$ cat config.mk
export PLATFORM = asap7
export DESIGN_NAME = arc4_prga
export DESIGN_NICKNAME = d
export VERILOG_FILES = /design/src/rtl/arc4_pkg.sv /design/src/rtl/arc4_prga.sv
export SDC_FILE = /design/constraint.sdc
export NUM_CORES = 1
export LEC_CHECK = 0
export BUFFER_PORTS_ARGS = -buffer_cell BUFx2_ASAP7_75t_R
export CORE_ASPECT_RATIO = 0.7
export CORE_MARGIN = 1.5
export CORE_UTILIZATION = 40
export CORNER = BC
export DETAILED_ROUTE_END_ITERATION = 16
export SLEW_MARGIN = 40
export SYNTH_ARGS = -nofsm -noshare
export SYNTH_HDL_FRONTEND = slang
export SYNTH_SLANG_ARGS = --single-unit
$ cat constraint.sdc
# times in ps, capacitances in fF
create_clock -name clk -period 620 [get_ports clk]
set_clock_uncertainty 10 [all_clocks]
set_input_delay 31 -clock clk [delete_from_list [all_inputs] [get_ports clk]]
set_output_delay 31 -clock clk [all_outputs]
set_load 2 [all_outputs]
$ cat src/rtl/arc4_pkg.sv
// Shared ARC4 definitions: PRGA state encoding, printable-range defaults and
// the printable-byte test that the key cracker also uses.
package arc4_pkg;

  typedef enum logic [3:0] {
    ST_IDLE,
    ST_RD_LEN,
    ST_CAP_LEN,
    ST_WR_LEN,
    ST_RD_SI,
    ST_CAP_SI,
    ST_RD_SJ,
    ST_CAP_SJ,
    ST_WR_SI,
    ST_WR_SJ,
    ST_RD_PAD,
    ST_CAP_PAD,
    ST_WR_PT,
    ST_DONE
  } prga_state_t;

  localparam logic [7:0] PRINT_LO_DEF = 8'h20;
  localparam logic [7:0] PRINT_HI_DEF = 8'h7E;

  function automatic logic is_printable(input logic [7:0] b,
                                        input logic [7:0] lo,
                                        input logic [7:0] hi);
    return (b >= lo) && (b <= hi);
  endfunction

endpackage

$ cat src/rtl/arc4_prga.sv
// ARC4 pseudo-random generation stage: decrypts length-prefixed CT into PT.
// Optional ARC4_PRGA_EARLY_ABORT_EN stops a run at the first non-printable byte.
module arc4_prga
  import arc4_pkg::*;
#(
  parameter logic [7:0] PRINT_LO = PRINT_LO_DEF,
  parameter logic [7:0] PRINT_HI = PRINT_HI_DEF
) (
  input  logic       clk,
  input  logic       rst_n,
  input  logic       en,
  output logic       rdy,
  output logic       abort,
  output logic [7:0] s_addr,
  input  logic [7:0] s_rddata,
  output logic [7:0] s_wrdata,
  output logic       s_wren,
  output logic [7:0] ct_addr,
  input  logic [7:0] ct_rddata,
  output logic [7:0] pt_addr,
  output logic [7:0] pt_wrdata,
  output logic       pt_wren
);

`ifdef ARC4_PRGA_EARLY_ABORT_EN
  localparam logic EARLY_ABORT = 1'b1;
`else
  localparam logic EARLY_ABORT = 1'b0;
`endif

  prga_state_t r_state;
  logic        r_rdy;
  logic        r_abort;
  logic        r_stop;
  logic [7:0]  r_i;
  logic [7:0]  r_j;
  logic [7:0]  r_k;
  logic [7:0]  r_len;
  logic [7:0]  r_si;
  logic [7:0]  r_sj;
  logic [7:0]  r_pt_byte;
  logic [7:0]  r_s_addr;
  logic [7:0]  r_s_wrdata;
  logic        r_s_wren;
  logic [7:0]  r_ct_addr;
  logic [7:0]  r_pt_addr;
  logic        r_pt_wren;

  logic [7:0]  w_pad_byte;
  logic [7:0]  w_i_inc;
  logic [7:0]  w_j_new;

  assign w_pad_byte = s_rddata ^ ct_rddata;
  assign w_i_inc    = r_i + 8'd1;
  assign w_j_new    = r_j + s_rddata;

  // Outputs are registered: each state's memory address/strobe is loaded on
  // the edge that enters that state.
  always_ff @(posedge clk) begin
    if (!rst_n) begin
      r_state    <= ST_IDLE;
      r_rdy      <= 1'b1;
      r_abort    <= 1'b0;
      r_stop     <= 1'b0;
      r_i        <= 8'd0;
      r_j        <= 8'd0;
      r_k        <= 8'd0;
      r_len      <= 8'd0;
      r_si       <= 8'd0;
      r_sj       <= 8'd0;
      r_pt_byte  <= 8'd0;
      r_s_addr   <= 8'd0;
      r_s_wrdata <= 8'd0;
      r_s_wren   <= 1'b0;
      r_ct_addr  <= 8'd0;
      r_pt_addr  <= 8'd0;
      r_pt_wren  <= 1'b0;
    end else begin
      r_s_wren  <= 1'b0;
      r_pt_wren <= 1'b0;
      case (r_state)
        ST_IDLE, ST_DONE: begin
          if (en) begin
            r_state   <= ST_RD_LEN;
            r_rdy     <= 1'b0;
            r_abort   <= 1'b0;
            r_stop    <= 1'b0;
            r_i       <= 8'd0;
            r_j       <= 8'd0;
            r_k       <= 8'd0;
            r_ct_addr <= 8'd0;
          end else begin
            r_state <= ST_IDLE;
          end
        end
        ST_RD_LEN: r_state <= ST_CAP_LEN;
        ST_CAP_LEN: begin
          r_len     <= ct_rddata;
          r_pt_byte <= ct_rddata;
          r_pt_addr <= 8'd0;
          r_pt_wren <= 1'b1;
          r_state   <= ST_WR_LEN;
        end
        ST_WR_LEN: begin
          if (r_len == 8'd0) begin
            r_rdy   <= 1'b1;
            r_state <= ST_DONE;
          end else begin
            r_k      <= 8'd1;
            r_i      <= w_i_inc;
            r_s_addr <= w_i_inc;
            r_state  <= ST_RD_SI;
          end
        end
        ST_RD_SI: r_state <= ST_CAP_SI;
        ST_CAP_SI: begin
          r_si     <= s_rddata;
          r_j      <= w_j_new;
          r_s_addr <= w_j_new;
          r_state  <= ST_RD_SJ;
        end
        ST_RD_SJ: r_state <= ST_CAP_SJ;
        ST_CAP_SJ: begin
          r_sj       <= s_rddata;
          r_s_addr   <= r_i;
          r_s_wrdata <= s_rddata;
          r_s_wren   <= 1'b1;
          r_state    <= ST_WR_SI;
        end
        // When i==j both swap writes hit one address with the same value.
        ST_WR_SI: begin
          r_s_addr   <= r_j;
          r_s_wrdata <= r_si;
          r_s_wren   <= 1'b1;
          r_state    <= ST_WR_SJ;
        end
        ST_WR_SJ: begin
          r_s_addr  <= r_si + r_sj;
          r_ct_addr <= r_k;
          r_state   <= ST_RD_PAD;
        end
        ST_RD_PAD: r_state <= ST_CAP_PAD;
        ST_CAP_PAD: begin
          r_pt_byte <= w_pad_byte;
          r_pt_addr <= r_k;
          r_pt_wren <= 1'b1;
          r_stop    <= EARLY_ABORT && !is_printable(w_pad_byte, PRINT_LO, PRINT_HI);
          r_state   <= ST_WR_PT;
        end
        ST_WR_PT: begin
          if ((r_k == r_len) || r_stop) begin
            r_rdy   <= 1'b1;
            r_abort <= r_stop;
            r_state <= ST_DONE;
          end else begin
            r_k      <= r_k + 8'd1;
            r_i      <= w_i_inc;
            r_s_addr <= w_i_inc;
            r_state  <= ST_RD_SI;
          end
        end
        default: begin
          r_rdy   <= 1'b1;
          r_state <= ST_IDLE;
        end
      endcase
    end
  end

  assign rdy       = r_rdy;
  assign abort     = r_abort;
  assign s_addr    = r_s_addr;
  assign s_wrdata  = r_s_wrdata;
  assign s_wren    = r_s_wren;
  assign ct_addr   = r_ct_addr;
  assign pt_addr   = r_pt_addr;
  assign pt_wrdata = r_pt_byte;
  assign pt_wren   = r_pt_wren;

endmodule

# == After elaboration in Yosys (flattened, before gate mapping) ==
# Cells that the tools add are included.
# word_totals
ff_bits,97
latchBits,0
ram_bits,0
romBits,0
inputBits,19
out_inout_bits,44
mem_count,0
# classes
n_addsub,4
n_mul,0
div_mod_pow,0
n_lt_le_gt_ge,0
n_eq_ne,19
shifts,0
mux,26
n_bitwise,2
reduce_logical,22
# op_table
op,n
case mux 8 bit (2 select lines),5
case mux 4 bit (13 select lines),1
case mux 8 bit (3 select lines),2
case mux 8 bit (6 select lines),1
2-to-1 mux 8 bit,5
== test 4 bit (second input constant),6
adder 8 x 1 -> 8 bit (second input constant),2
adder 8 bit,2
== test 4 x 3 -> 1 bit (second input constant),4
nonzero test 2 bit,6
inequality test 2 bit (second input constant),5
OR reduction 10 bit,1
== test 4 x 2 -> 1 bit (second input constant),2
== test 8 bit,1
logical NOT 8 bit,1
2-to-1 mux 4 bit,2
AND reduction 4 bit,2
XOR 8 bit,1
2-to-1 mux 1 bit,7
AND reduction 2 bit,3
AND reduction 3 bit,2
nonzero test 6 bit,1
OR reduction 2 bit,3
== test 4 x 1 -> 1 bit (second input constant),1
6 further kinds,7

# == Depth between registers and ports, before layout ==
# Gate-level depths: netlist of run 1.
# logic_depth
depth_word,4
mapped_depth,9
ltp_nobuf,9

# == Worst setup path before layout of run 1 ==
# Ideal clock, no wire load.
# synth_path
path_kind,register -> register
startpoint,register r_k[7]
endpoint,register r_i[2]
setup_ps,14.9
arrival_ps,205.7
t_required_ps,595.1
slack_ps,389.3
stages_incl_launch_ff,9
path_buffers,2
synth_period_minus_slack_ps,230.7
cell_sequence,DFFHQNx1 XOR2x2 OR4x1 OA33x2 BUFx6f OAI21x1 BUFx6f AO32x1 AND2x4
# synth_between
elab_chain_len,4
# synth_lines
element,line_no,source
start: declaration,arc4_prga.sv:37,logic [7:0] r_k;
start signal: assignment,arc4_prga.sv:156,r_k <= r_k + 8'd1;
== test 8 bit,arc4_prga.sv:151,if ((r_k == r_len) || r_stop) begin
logical OR 1 bit,arc4_prga.sv:151,
inequality test 2 bit (no line),--,
AND reduction 4 bit (no line),--,
end signal: assignment,arc4_prga.sv:110,r_i <= w_i_inc;
end signal: assignment,arc4_prga.sv:157,r_i <= w_i_inc;
end: declaration,arc4_prga.sv:35,logic [7:0] r_i;
# Every way passes these cells.
# A chain may end at the register's enable or synchronous reset.

# == Worst setup path in the final report of run 1 ==
# layout_path
startpoint,register r_state[3]
endpoint,register r_pt_byte[4] (netlist: pt_wrdata[4])
# layout_between
elab_chain_len,2
# layout_lines
element,line_no,source
start: declaration,arc4_prga.sv:31,prga_state_t r_state;
start signal: assignment,arc4_prga.sv:61,r_state <= ST_IDLE;
start signal: assignment,arc4_prga.sv:84,r_state <= ST_RD_LEN;
start signal: assignment,arc4_prga.sv:93,r_state <= ST_IDLE;
== test 4 bit or == test 4 x 2 -> 1 bit (tied branches),arc4_prga.sv:81,case (r_state)
case mux 8 bit (2 select lines) or nonzero test 2 bit (tied branches),--,
end signal: assignment,arc4_prga.sv:99,r_pt_byte <= ct_rddata;
end signal: assignment,arc4_prga.sv:144,r_pt_byte <= w_pad_byte;
end: declaration,arc4_prga.sv:41,logic [7:0] r_pt_byte;
# Parallel ways exist; a longest one is shown, timed or not.

==> flow_metrics.env, run 1 <==
export IMPL_run_status="completed"
export IMPL_ioPinCount=63
export IMPL_ant_nets=0
export IMPL_synth_seq_cells=95
export IMPL_cp_max_fo=17
export IMPL_slowest_stage="NAND2x1"
export IMPL_gp_congestion=0.578
export IMPL_place_area_sq_um=86.8
export IMPL_yosysUniqueCellTypes=47
export IMPL_rsz0062_at_grt="false"
export IMPL_utilization_pct=43.9
export IMPL_synth_seq_area_share_pct=32.7
export IMPL_cts_tree="done"
export IMPL_drtIter0Drc=155
export IMPL_wire_per_inst_um=2.37
export IMPL_cpPeakStageDelay_ps=97
export IMPL_maxSlewHeadroom_pct=45.0
export IMPL_drv_cap=0
export IMPL_fin_setup_tns_ps=0
export IMPL_layout_common_cells="95 x DFFHQNx1, 88 x INVx1, 76 x BUFx2"
export IMPL_clk_latency_ps=50
export IMPL_drtPass1Iterations=4
export IMPL_fmax_ghz=3.02
export IMPL_overflow=0
export IMPL_synth_nets=686
export IMPL_powerDensity_nw_per_um2=6630
export IMPL_max_slew_worst_pin_slew_ps=176
export IMPL_leakagePower_uw=0.0579
export IMPL_whs_ps=2.05
export IMPL_ys_dominant_reg_cell="DFFHQNx1"
export IMPL_ys_warnings_count=1
export IMPL_cts_sinks=95
export IMPL_cts_resized=0
export IMPL_setup_viol=0
export IMPL_die_h_um=15.2
export IMPL_grt_pass1_wl_um=2940
export IMPL_die_w_um=20.4
export IMPL_start_kind="flip-flop"
export IMPL_postSynthAreaPerCell_sq_um=0.127
export IMPL_drv_slew=0
export IMPL_area_growth_pct=6.70
export IMPL_drive_gt1_share_pct=40.3
export IMPL_clockBufferDepth=2
export IMPL_cp_data_arrival_time_ps=371
export IMPL_fin_area_sq_um=90.4
export IMPL_synth_cells=665
export IMPL_fin_cells=787
export IMPL_grt_pass1_vias=5505
export IMPL_worstHoldPathType="in2reg"
export IMPL_numCtsBuffers=9
export IMPL_initial_utilization_pct=41.1
export IMPL_async_flop_share_pct=0
export IMPL_cts_setup_buffers=0
export IMPL_nNetsFinal=715
export IMPL_routed_wirelength_um=1870
export IMPL_num_rows=44
export IMPL_grt_usage_pct=7.43
export IMPL_cts_root_buf="BUFx4"
export IMPL_cp_top_family="simple AND/OR/NAND/NOR gates"
export IMPL_dieArea_sq_um=309
export IMPL_end_kind="flip-flop"
export IMPL_worstPathRequired_ps=660
export IMPL_vias=6139
export IMPL_dp_hpwl_um=1360
export IMPL_path_cells="INVx1 > AND2x2 > NAND2x1 > NAND2x1 > OAI22x1 > AND2x2"
export IMPL_vias_per_cell=7.80
export IMPL_core_sq_um=206
export IMPL_hold_viol=0
export IMPL_grt_max_degree=71
export IMPL_clk_pin_slew_ps=22
export IMPL_dp_cells=757
export IMPL_period_needed_ps=331
export IMPL_period_share_pct=53.4
export IMPL_final_common_cell="DFFHQNx1"
export IMPL_syn_area_sq_um=84.7
export IMPL_drc=0
export IMPL_htree_levels=3
export IMPL_portBuffers=61
export IMPL_path_buf_inv=1
export IMPL_num_antenna_cells=0
export IMPL_max_vdd_ir_drop_v=0.00206
export IMPL_crit_type="reg2reg"
metal layers:
layer / global-route usage [%] / wire [um] / vias to the layer above
M1: - / - / 2365
M2: 19.3 / 856 / 3388
M3: 12.9 / 796 / 343
M4: 2.31 / 165 / 43
M5: 1.70 / 46 / 0
M6: 0 / 0 / 0
M7: 0 / 0 / -
registers in the layout (all words and copies together), names as in the netlist, 4 cells and up:
signal	count
r_si	8
s_wrdata	8
pt_wrdata	8
s_addr	8
r_j	8
r_k	8
r_sj	8
r_state	4
r_i	8
ct_addr	8
r_len	8
pt_addr	8
path summary, 6_finish.rpt:
path                           from                   endpoint  slack, ps  depth (start not counted)
min                     s_rddata[6]       r_si[6]$_SDFFE_PN0P_          2                          2
max           r_state[3]$_SDFF_PN0_  pt_wrdata[4]$_SDFFE_PN0P_        289                          6
min reg2reg  s_addr[3]$_SDFFE_PN0P_     s_addr[3]$_SDFFE_PN0P_         37                          2
max reg2reg   r_state[3]$_SDFF_PN0_  pt_wrdata[4]$_SDFFE_PN0P_        289                          6
synthesized netlist by cell type (all sizes together) (2+ instances only):
| cell | instances | area (sq um) |
|---|---|---|
| NAND2 | 39 | 3.41 |
| MAJ | 5 | 0.656 |
| OR4 | 7 | 0.714 |
| AND4 | 10 | 1.02 |
| OA222 | 6 | 1.05 |
| AND2 | 43 | 3.82 |
| FA | 2 | 0.408 |
| AOI211 | 4 | 0.700 |
| AO22 | 9 | 1.18 |
| AND5 | 3 | 0.350 |
| AO221 | 6 | 0.889 |
| AO21 | 28 | 2.49 |
| OA31 | 4 | 0.875 |
| NOR2 | 18 | 1.69 |
| AO222 | 2 | 0.350 |
| AND3 | 30 | 2.64 |
| OAI22 | 32 | 4.67 |
| AOI221 | 2 | 0.408 |
| AOI22 | 2 | 0.292 |
| OA211 | 45 | 5.25 |
| OR5 | 2 | 0.233 |
| OR2 | 11 | 0.962 |
| OA21 | 33 | 3.37 |
| AO32 | 10 | 1.17 |
| OAI21 | 7 | 0.816 |
| XNOR2 | 14 | 2.25 |
| DFFHQN | 95 | 27.7 |
| INV | 89 | 3.91 |
| BUF | 58 | 5.00 |
| AOI21 | 14 | 1.63 |
| XOR2 | 19 | 3.09 |
| OR3 | 11 | 0.962 |
kinds of logic (layout without fill, tap and decap cells):
kind of cell	after synthesis	after routing	share of synthesized area (%)
AO/OA/AOI/OAI	207	207	30.3
XOR/XNOR	33	33	6.30
adder cells (fa/ha/maj)	7	7	1.26
buffers and inverters	147	181	10.5
flip-flops	95	95	32.7
other	1	1	0.0517
AND/OR/NAND/NOR	175	175	18.9
power breakdown:
group | switching, uW | internal [uW] | leakage, uW | total [uW]
registers | 17.8 | 251 | 0.0156 | 269
logic | 71.8 | 69.4 | 0.0401 | 141
clock network | 82.7 | 106 | 0.00227 | 189
per-stage QoR:
| stage | setup WS, ps | total power (uW) |
|---|---|---|
| 6_report | 289 | 599 |
| 2_1_floorplan | 389 | 403 |
| 4_1_cts | 292 | 602 |
| 5_1_grt | 275 | 615 |
| 3_5_place_dp | 292 | 417 |
| 3_3_place_gp | 300 | 417 |
repair_timing:
action / in CTS / in global routing
hold buffers: 14 / 0
hold endpoints to repair: 26 / 0
setup endpoints to repair: 0 / 0
layout make-up:
cell class	count	area (sq um)
clock buffer	15	2.45
clock inverter	1	0.102
fill	1030	116
inverter	89	3.91
multi-input combinational	422	48.0
sequential	95	27.7
tap	88	2.57
tie	1	0.0437
timing repair buffer	76	5.55
Note: power is estimated with default switching activity, not from simulation.
==> inputs of run 2 (changes only) <==
- clock period: 620 -> 345 ps (I/O delays scaled with it)
==> run 2 against run 1 <==
Compared with the run above:
- combinational power increased by 86%
- global-route usage increased by 0.18 points
- hold slack about the same
- clock-buffer cell count decreased by 3
- clock power increased by 61%
- via count increased by 3.8%
- sequential power increased by 80%
==> flow_metrics.env, run 2 (synthesized netlist as in run 1, its figures left out) <==
export IMPL_grt_pass1_wl_um=3010
export IMPL_multi_input_area_sq_um=48.0
export IMPL_numCtsBuffers=9
export IMPL_path_cells="NAND2x1 > NOR2x2 > OR2x2 > OAI21x1 > AO32x1 > AND2x4"
export IMPL_maxSlewHeadroom_pct=66.5
export IMPL_fin_setup_tns_ps=0
export IMPL_vias_per_cell=7.80
export IMPL_cts_sinks=95
export IMPL_start_kind="flip-flop"
export IMPL_worstPathRequired_ps=377
export IMPL_num_antenna_cells=0
export IMPL_portBuffers=61
export IMPL_hold_viol=0
export IMPL_wl_m2_um=867
export IMPL_fin_area_sq_um=92.3
export IMPL_cpPeakStageDelay_ps=77
export IMPL_worstHoldPathType="in2reg"
export IMPL_wl_m3_um=843
export IMPL_layout_common_cells="97 x BUFx2, 95 x DFFHQNx1, 88 x INVx1"
export IMPL_cp_data_arrival_time_ps=305
export IMPL_cts_hold_buf=34
export IMPL_end_kind="flip-flop"
export IMPL_crit_type="reg2reg"
export IMPL_seq_area_sq_um=27.7
export IMPL_cts_setup_buffers=0
export IMPL_cp_max_fo=17
export IMPL_drv_cap=0
export IMPL_leakagePower_uw=0.0596
export IMPL_nFillCells=1052
export IMPL_die_w_um=20.4
export IMPL_drtPass1Iterations=4
export IMPL_cts_root_buf="BUFx4"
export IMPL_ant_nets=0
export IMPL_clk_pin_slew_ps=22
export IMPL_slowest_stage="DFFHQNx1"
export IMPL_hp_start="ct_rddata[7]"
export IMPL_nNetsFinal=745
export IMPL_r2r_end="r_i[2]$_SDFFE_PN0P_"
export IMPL_power_uw=1050
export IMPL_max_vdd_ir_drop_v=0.00382
export IMPL_grt_usage_pct=7.60
export IMPL_hold_depth=5
export IMPL_dieArea_sq_um=309
export IMPL_ioPinCount=63
export IMPL_clockBufferDepth=2
export IMPL_htree_levels=3
export IMPL_area_growth_pct=9.00
export IMPL_die_h_um=15.2
export IMPL_r2r_start="r_state[1]$_SDFF_PN0_"
export IMPL_grt_pass1_vias=5592
export IMPL_run_status="completed"
export IMPL_routed_wirelength_um=1950
export IMPL_core_sq_um=206
export IMPL_drv_slew=0
export IMPL_dp_hpwl_um=1410
export IMPL_max_slew_worst_pin_slew_ps=107
export IMPL_hold_end="pt_wrdata[7]$_SDFFE_PN0P_"
export IMPL_num_rows=44
export IMPL_powerDensity_nw_per_um2=11400
export IMPL_place_area_sq_um=87.5
export IMPL_period_share_pct=78.9
export IMPL_grt_max_degree=39
export IMPL_drtIter0Drc=127
export IMPL_ff2ff_setup_slack_ps=73
export IMPL_setup_viol=0
export IMPL_clk_latency_ps=52
export IMPL_rsz0062_at_grt="false"
export IMPL_gp_congestion=0.572
export IMPL_drive_gt1_share_pct=42.8
export IMPL_fmax_ghz=3.67
export IMPL_period_needed_ps=272
export IMPL_wl_m4_um=191
export IMPL_wire_per_inst_um=2.38
export IMPL_cts_resized=0
export IMPL_drc=0
export IMPL_final_common_cell="BUFx2"
export IMPL_initial_utilization_pct=41.1
export IMPL_overflow=0
export IMPL_cts_tree="done"
export IMPL_rr_worst_depth=6
export IMPL_vias=6371
==> run 2: changes by cell type in the layout (fill, tap and decap cells not counted), sizes merged <==
| cell | previous run | this run |
|---|---|---|
| BUF | 91 | 118 |
| INV | 90 | 93 |
==> run 2: final cells by class <==
class	count	share of cell area, %
tap	88	2.78
tie	1	0.0474
sequential	95	30.0
multi-input combinational	422	52.0
inverter	89	4.23
timing repair buffer	106	8.51
clock inverter	4	0.411
clock buffer	12	1.97
==> run 2: per-layer routing <==
layer / GRT usage [%] / part of all wire, % / vias to the layer above
M2: 19.8 / 45 / 3511
M4: 2.45 / 9.8 / 52
M5: 1.43 / 2.4 / 0
M7: 0 / 0 / -
M3: 13.4 / 43 / 384
M1: - / - / 2424
M6: 0 / 0 / 0
==> run 2: how the worst max path moves through the flow <==
stage                                from             endpoint  cells past startpoint
finish              r_state[1]$_SDFF_PN0_  r_i[2]$_SDFFE_PN0P_                      6
global placement    r_state[1]$_SDFF_PN0_  r_i[2]$_SDFFE_PN0P_                      6
global route        r_state[1]$_SDFF_PN0_  r_i[2]$_SDFFE_PN0P_                      6
detailed placement  r_state[1]$_SDFF_PN0_  r_i[2]$_SDFFE_PN0P_                      6
CTS                 r_state[1]$_SDFF_PN0_  r_i[2]$_SDFFE_PN0P_                      6
floorplan             r_k[7]$_SDFFE_PN0P_  r_i[2]$_SDFFE_PN0P_                      8
==> run 2: per-stage QoR <==
stage	setup slack (ps)	util, %	instances	hold slack, ps
detailed placement	73.6	42.5	765	32.9
finish	72.7	44.8	817	2.07
floorplan	114	-	665	18.3
CTS	74.3	44.8	815	0.314
global route	64.9	44.8	817	0.224
global placement	77.7	42.5	765	32.8
==> run 2: power by group <==
group | internal [uW] | switching, uW
sequential | 451 | 33.1
clock | 149 | 156
combinational | 130 | 132
==> run 2: worst max-delay path, delay by kind of cell, from the launching register on <==
family	cells	cell delay, ps
and+or+nand+nor	4	104
DFF	1	77
AOI/OAI and AO/OA	2	70
==> inputs of run 3 (changes only) <==
- clock period: 345 -> 270 ps (I/O delays scaled with it)
==> run 3 against run 2 <==
Compared with the run above:
- hold slack better by 1.1 ps
- flip-flop and latch count unchanged
- critical path type unchanged
- clock-buffer cell count is 3 higher
- power up 27%
==> flow_metrics.env, run 3 (synthesized netlist as in run 1, its figures left out) <==
export IMPL_drv_cap=0
export IMPL_ioPinCount=63
export IMPL_end_kind="flip-flop"
export IMPL_clk_pin_slew_ps=20
export IMPL_dieArea_sq_um=309
export IMPL_wl_m2_um=891
export IMPL_period_share_pct=91.3
export IMPL_max_vdd_ir_drop_v=0.00347
export IMPL_grt_max_degree=68
export IMPL_vias_per_cell=7.63
export IMPL_layout_common_cells="114 x BUFx2, 95 x DFFHQNx1, 88 x INVx1"
export IMPL_die_w_um=20.4
export IMPL_cts_tree="done"
export IMPL_ant_nets=0
export IMPL_numCtsBuffers=9
export IMPL_cts_root_buf="BUFx4"
export IMPL_dp_hpwl_um=1440
export IMPL_start_kind="flip-flop"
export IMPL_cp_data_arrival_time_ps=279
export IMPL_hold_depth=6
export IMPL_routed_wirelength_um=1990
export IMPL_worstHoldPathType="in2reg"
export IMPL_r2r_start="r_state[3]$_SDFF_PN0_"
export IMPL_cp_max_fo=25
export IMPL_drc=0
export IMPL_run_status="completed"
export IMPL_grt_usage_pct=7.84
export IMPL_vias=6504
export IMPL_crit_type="reg2reg"
export IMPL_portBuffers=61
export IMPL_gp_congestion=0.575
export IMPL_whs_ps=3.15
export IMPL_overflow=0
export IMPL_r2r_end="pt_wrdata[5]$_SDFFE_PN0P_"
export IMPL_rsz0062_at_grt="false"
export IMPL_initial_utilization_pct=41.1
export IMPL_grt_pass1_wl_um=3090
export IMPL_powerDensity_nw_per_um2=14000
export IMPL_period_needed_ps=247
export IMPL_area_growth_pct=12.1
export IMPL_wl_m3_um=850
export IMPL_drv_slew=0
export IMPL_drive_gt1_share_pct=45.4
export IMPL_num_rows=44
export IMPL_htree_levels=3
export IMPL_hp_start="ct_rddata[6]"
export IMPL_core_sq_um=206
export IMPL_wire_per_inst_um=2.33
export IMPL_hold_end="pt_wrdata[6]$_SDFFE_PN0P_"
export IMPL_rr_worst_depth=8
export IMPL_num_antenna_cells=0
export IMPL_max_slew_worst_pin_slew_ps=122
export IMPL_fmax_ghz=4.06
export IMPL_setup_viol=0
export IMPL_worstPathRequired_ps=303
export IMPL_die_h_um=15.2
export IMPL_wl_m4_um=201
export IMPL_nFillCells=1049
export IMPL_nNetsFinal=780
export IMPL_clockBufferDepth=2
export IMPL_cts_resized=0
export IMPL_ff2ff_setup_slack_ps=23
export IMPL_fin_setup_tns_ps=0
export IMPL_final_common_cell="BUFx2"
export IMPL_clk_latency_ps=51
export IMPL_leakagePower_uw=0.0628
export IMPL_grt_pass1_vias=5800
export IMPL_cts_sinks=95
export IMPL_hold_viol=0
export IMPL_drtPass1Iterations=4
export IMPL_drtIter0Drc=143
export IMPL_maxSlewHeadroom_pct=61.9
## run 3: cell count changes in the layout (fill, tap and decap cells not counted)
cell	previous run	this run
BUFx12	2	3
BUFx2	97	114
BUFx24	1	0
BUFx3	9	28
BUFx4f	0	1
BUFx6f	0	1
INVx3	2	1
INVx6	2	0
## run 3: layout make-up
cell class	count	area [sq um]	area share (%)
sequential	95	27.7	29.2
clock buffer	15	1.88	1.98
inverter	89	3.91	4.11
tap	88	2.57	2.70
timing repair buffer	141	10.8	11.3
tie	1	0.0437	0.0461
multi-input combinational	422	48.0	50.6
clock inverter	1	0.0729	0.0768
## run 3: power by group
part / leakage, uW / switching, uW / internal (uW)
Sequential: 0.0156 / 32.2 / 577
Clock: 0.00159 / 181 / 175
Combinational: 0.0457 / 184 / 185
## run 3: through the flow
stage               std cells  util [%]  worst slack, ps  instance area [sq um]  power [uW]
floorplan                 665         -             39.3                   84.7         926
global placement          785      43.4             30.9                   89.3         970
detailed placement        785      43.4             26.5                   89.3         972
CTS                       852      46.1             26.4                   95.0        1340
global route              852      46.1             14.3                   95.0        1370
finish                    852      46.1             23.5                   95.0        1330
## run 3: how the worst max path moves through the flow
| stage | cells after the start | to | start | slack (ps) |
|---|---|---|---|---|
| 2_1_floorplan | 8 | r_i[2]$_SDFFE_PN0P_ | r_k[7]$_SDFFE_PN0P_ | 39 |
| 3_3_place_gp | 6 | r_i[2]$_SDFFE_PN0P_ | r_state[3]$_SDFF_PN0_ | 31 |
| 3_5_place_dp | 6 | r_i[2]$_SDFFE_PN0P_ | r_state[3]$_SDFF_PN0_ | 27 |
| 4_1_cts | 9 | pt_wrdata[5]$_SDFFE_PN0P_ | r_state[3]$_SDFF_PN0_ | 26 |
| 5_1_grt | 9 | pt_wrdata[5]$_SDFFE_PN0P_ | r_state[3]$_SDFF_PN0_ | 14 |
| 6_report | 8 | pt_wrdata[5]$_SDFFE_PN0P_ | r_state[3]$_SDFF_PN0_ | 23 |
## run 3: worst max-delay path: stages, from the launching register on
cell,delay (ps)
DFFHQNx1,59
BUFx3,25
NAND2x1,11
OR3x1,23
BUFx3,26
OA211x2,39
OAI22x1,10
BUFx2,15
AND2x2,13
## run 3: repair_timing
item | CTS | global route
hold buffers | 51 | 0
setup buffers | 0 | 0
endpoints found under the hold margin | 39 | 0
## run 3: metal layers
layer | vias to the layer above | global-route usage, % | part of all wire [%]
M1 | 2494 | - | -
M2 | 3542 | 20.8 | 45
M3 | 416 | 13.6 | 43
M4 | 52 | 2.31 | 10
M5 | 0 | 1.61 | 2.2
M6 | 0 | 0 | 0
M7 | - | 0 | 0
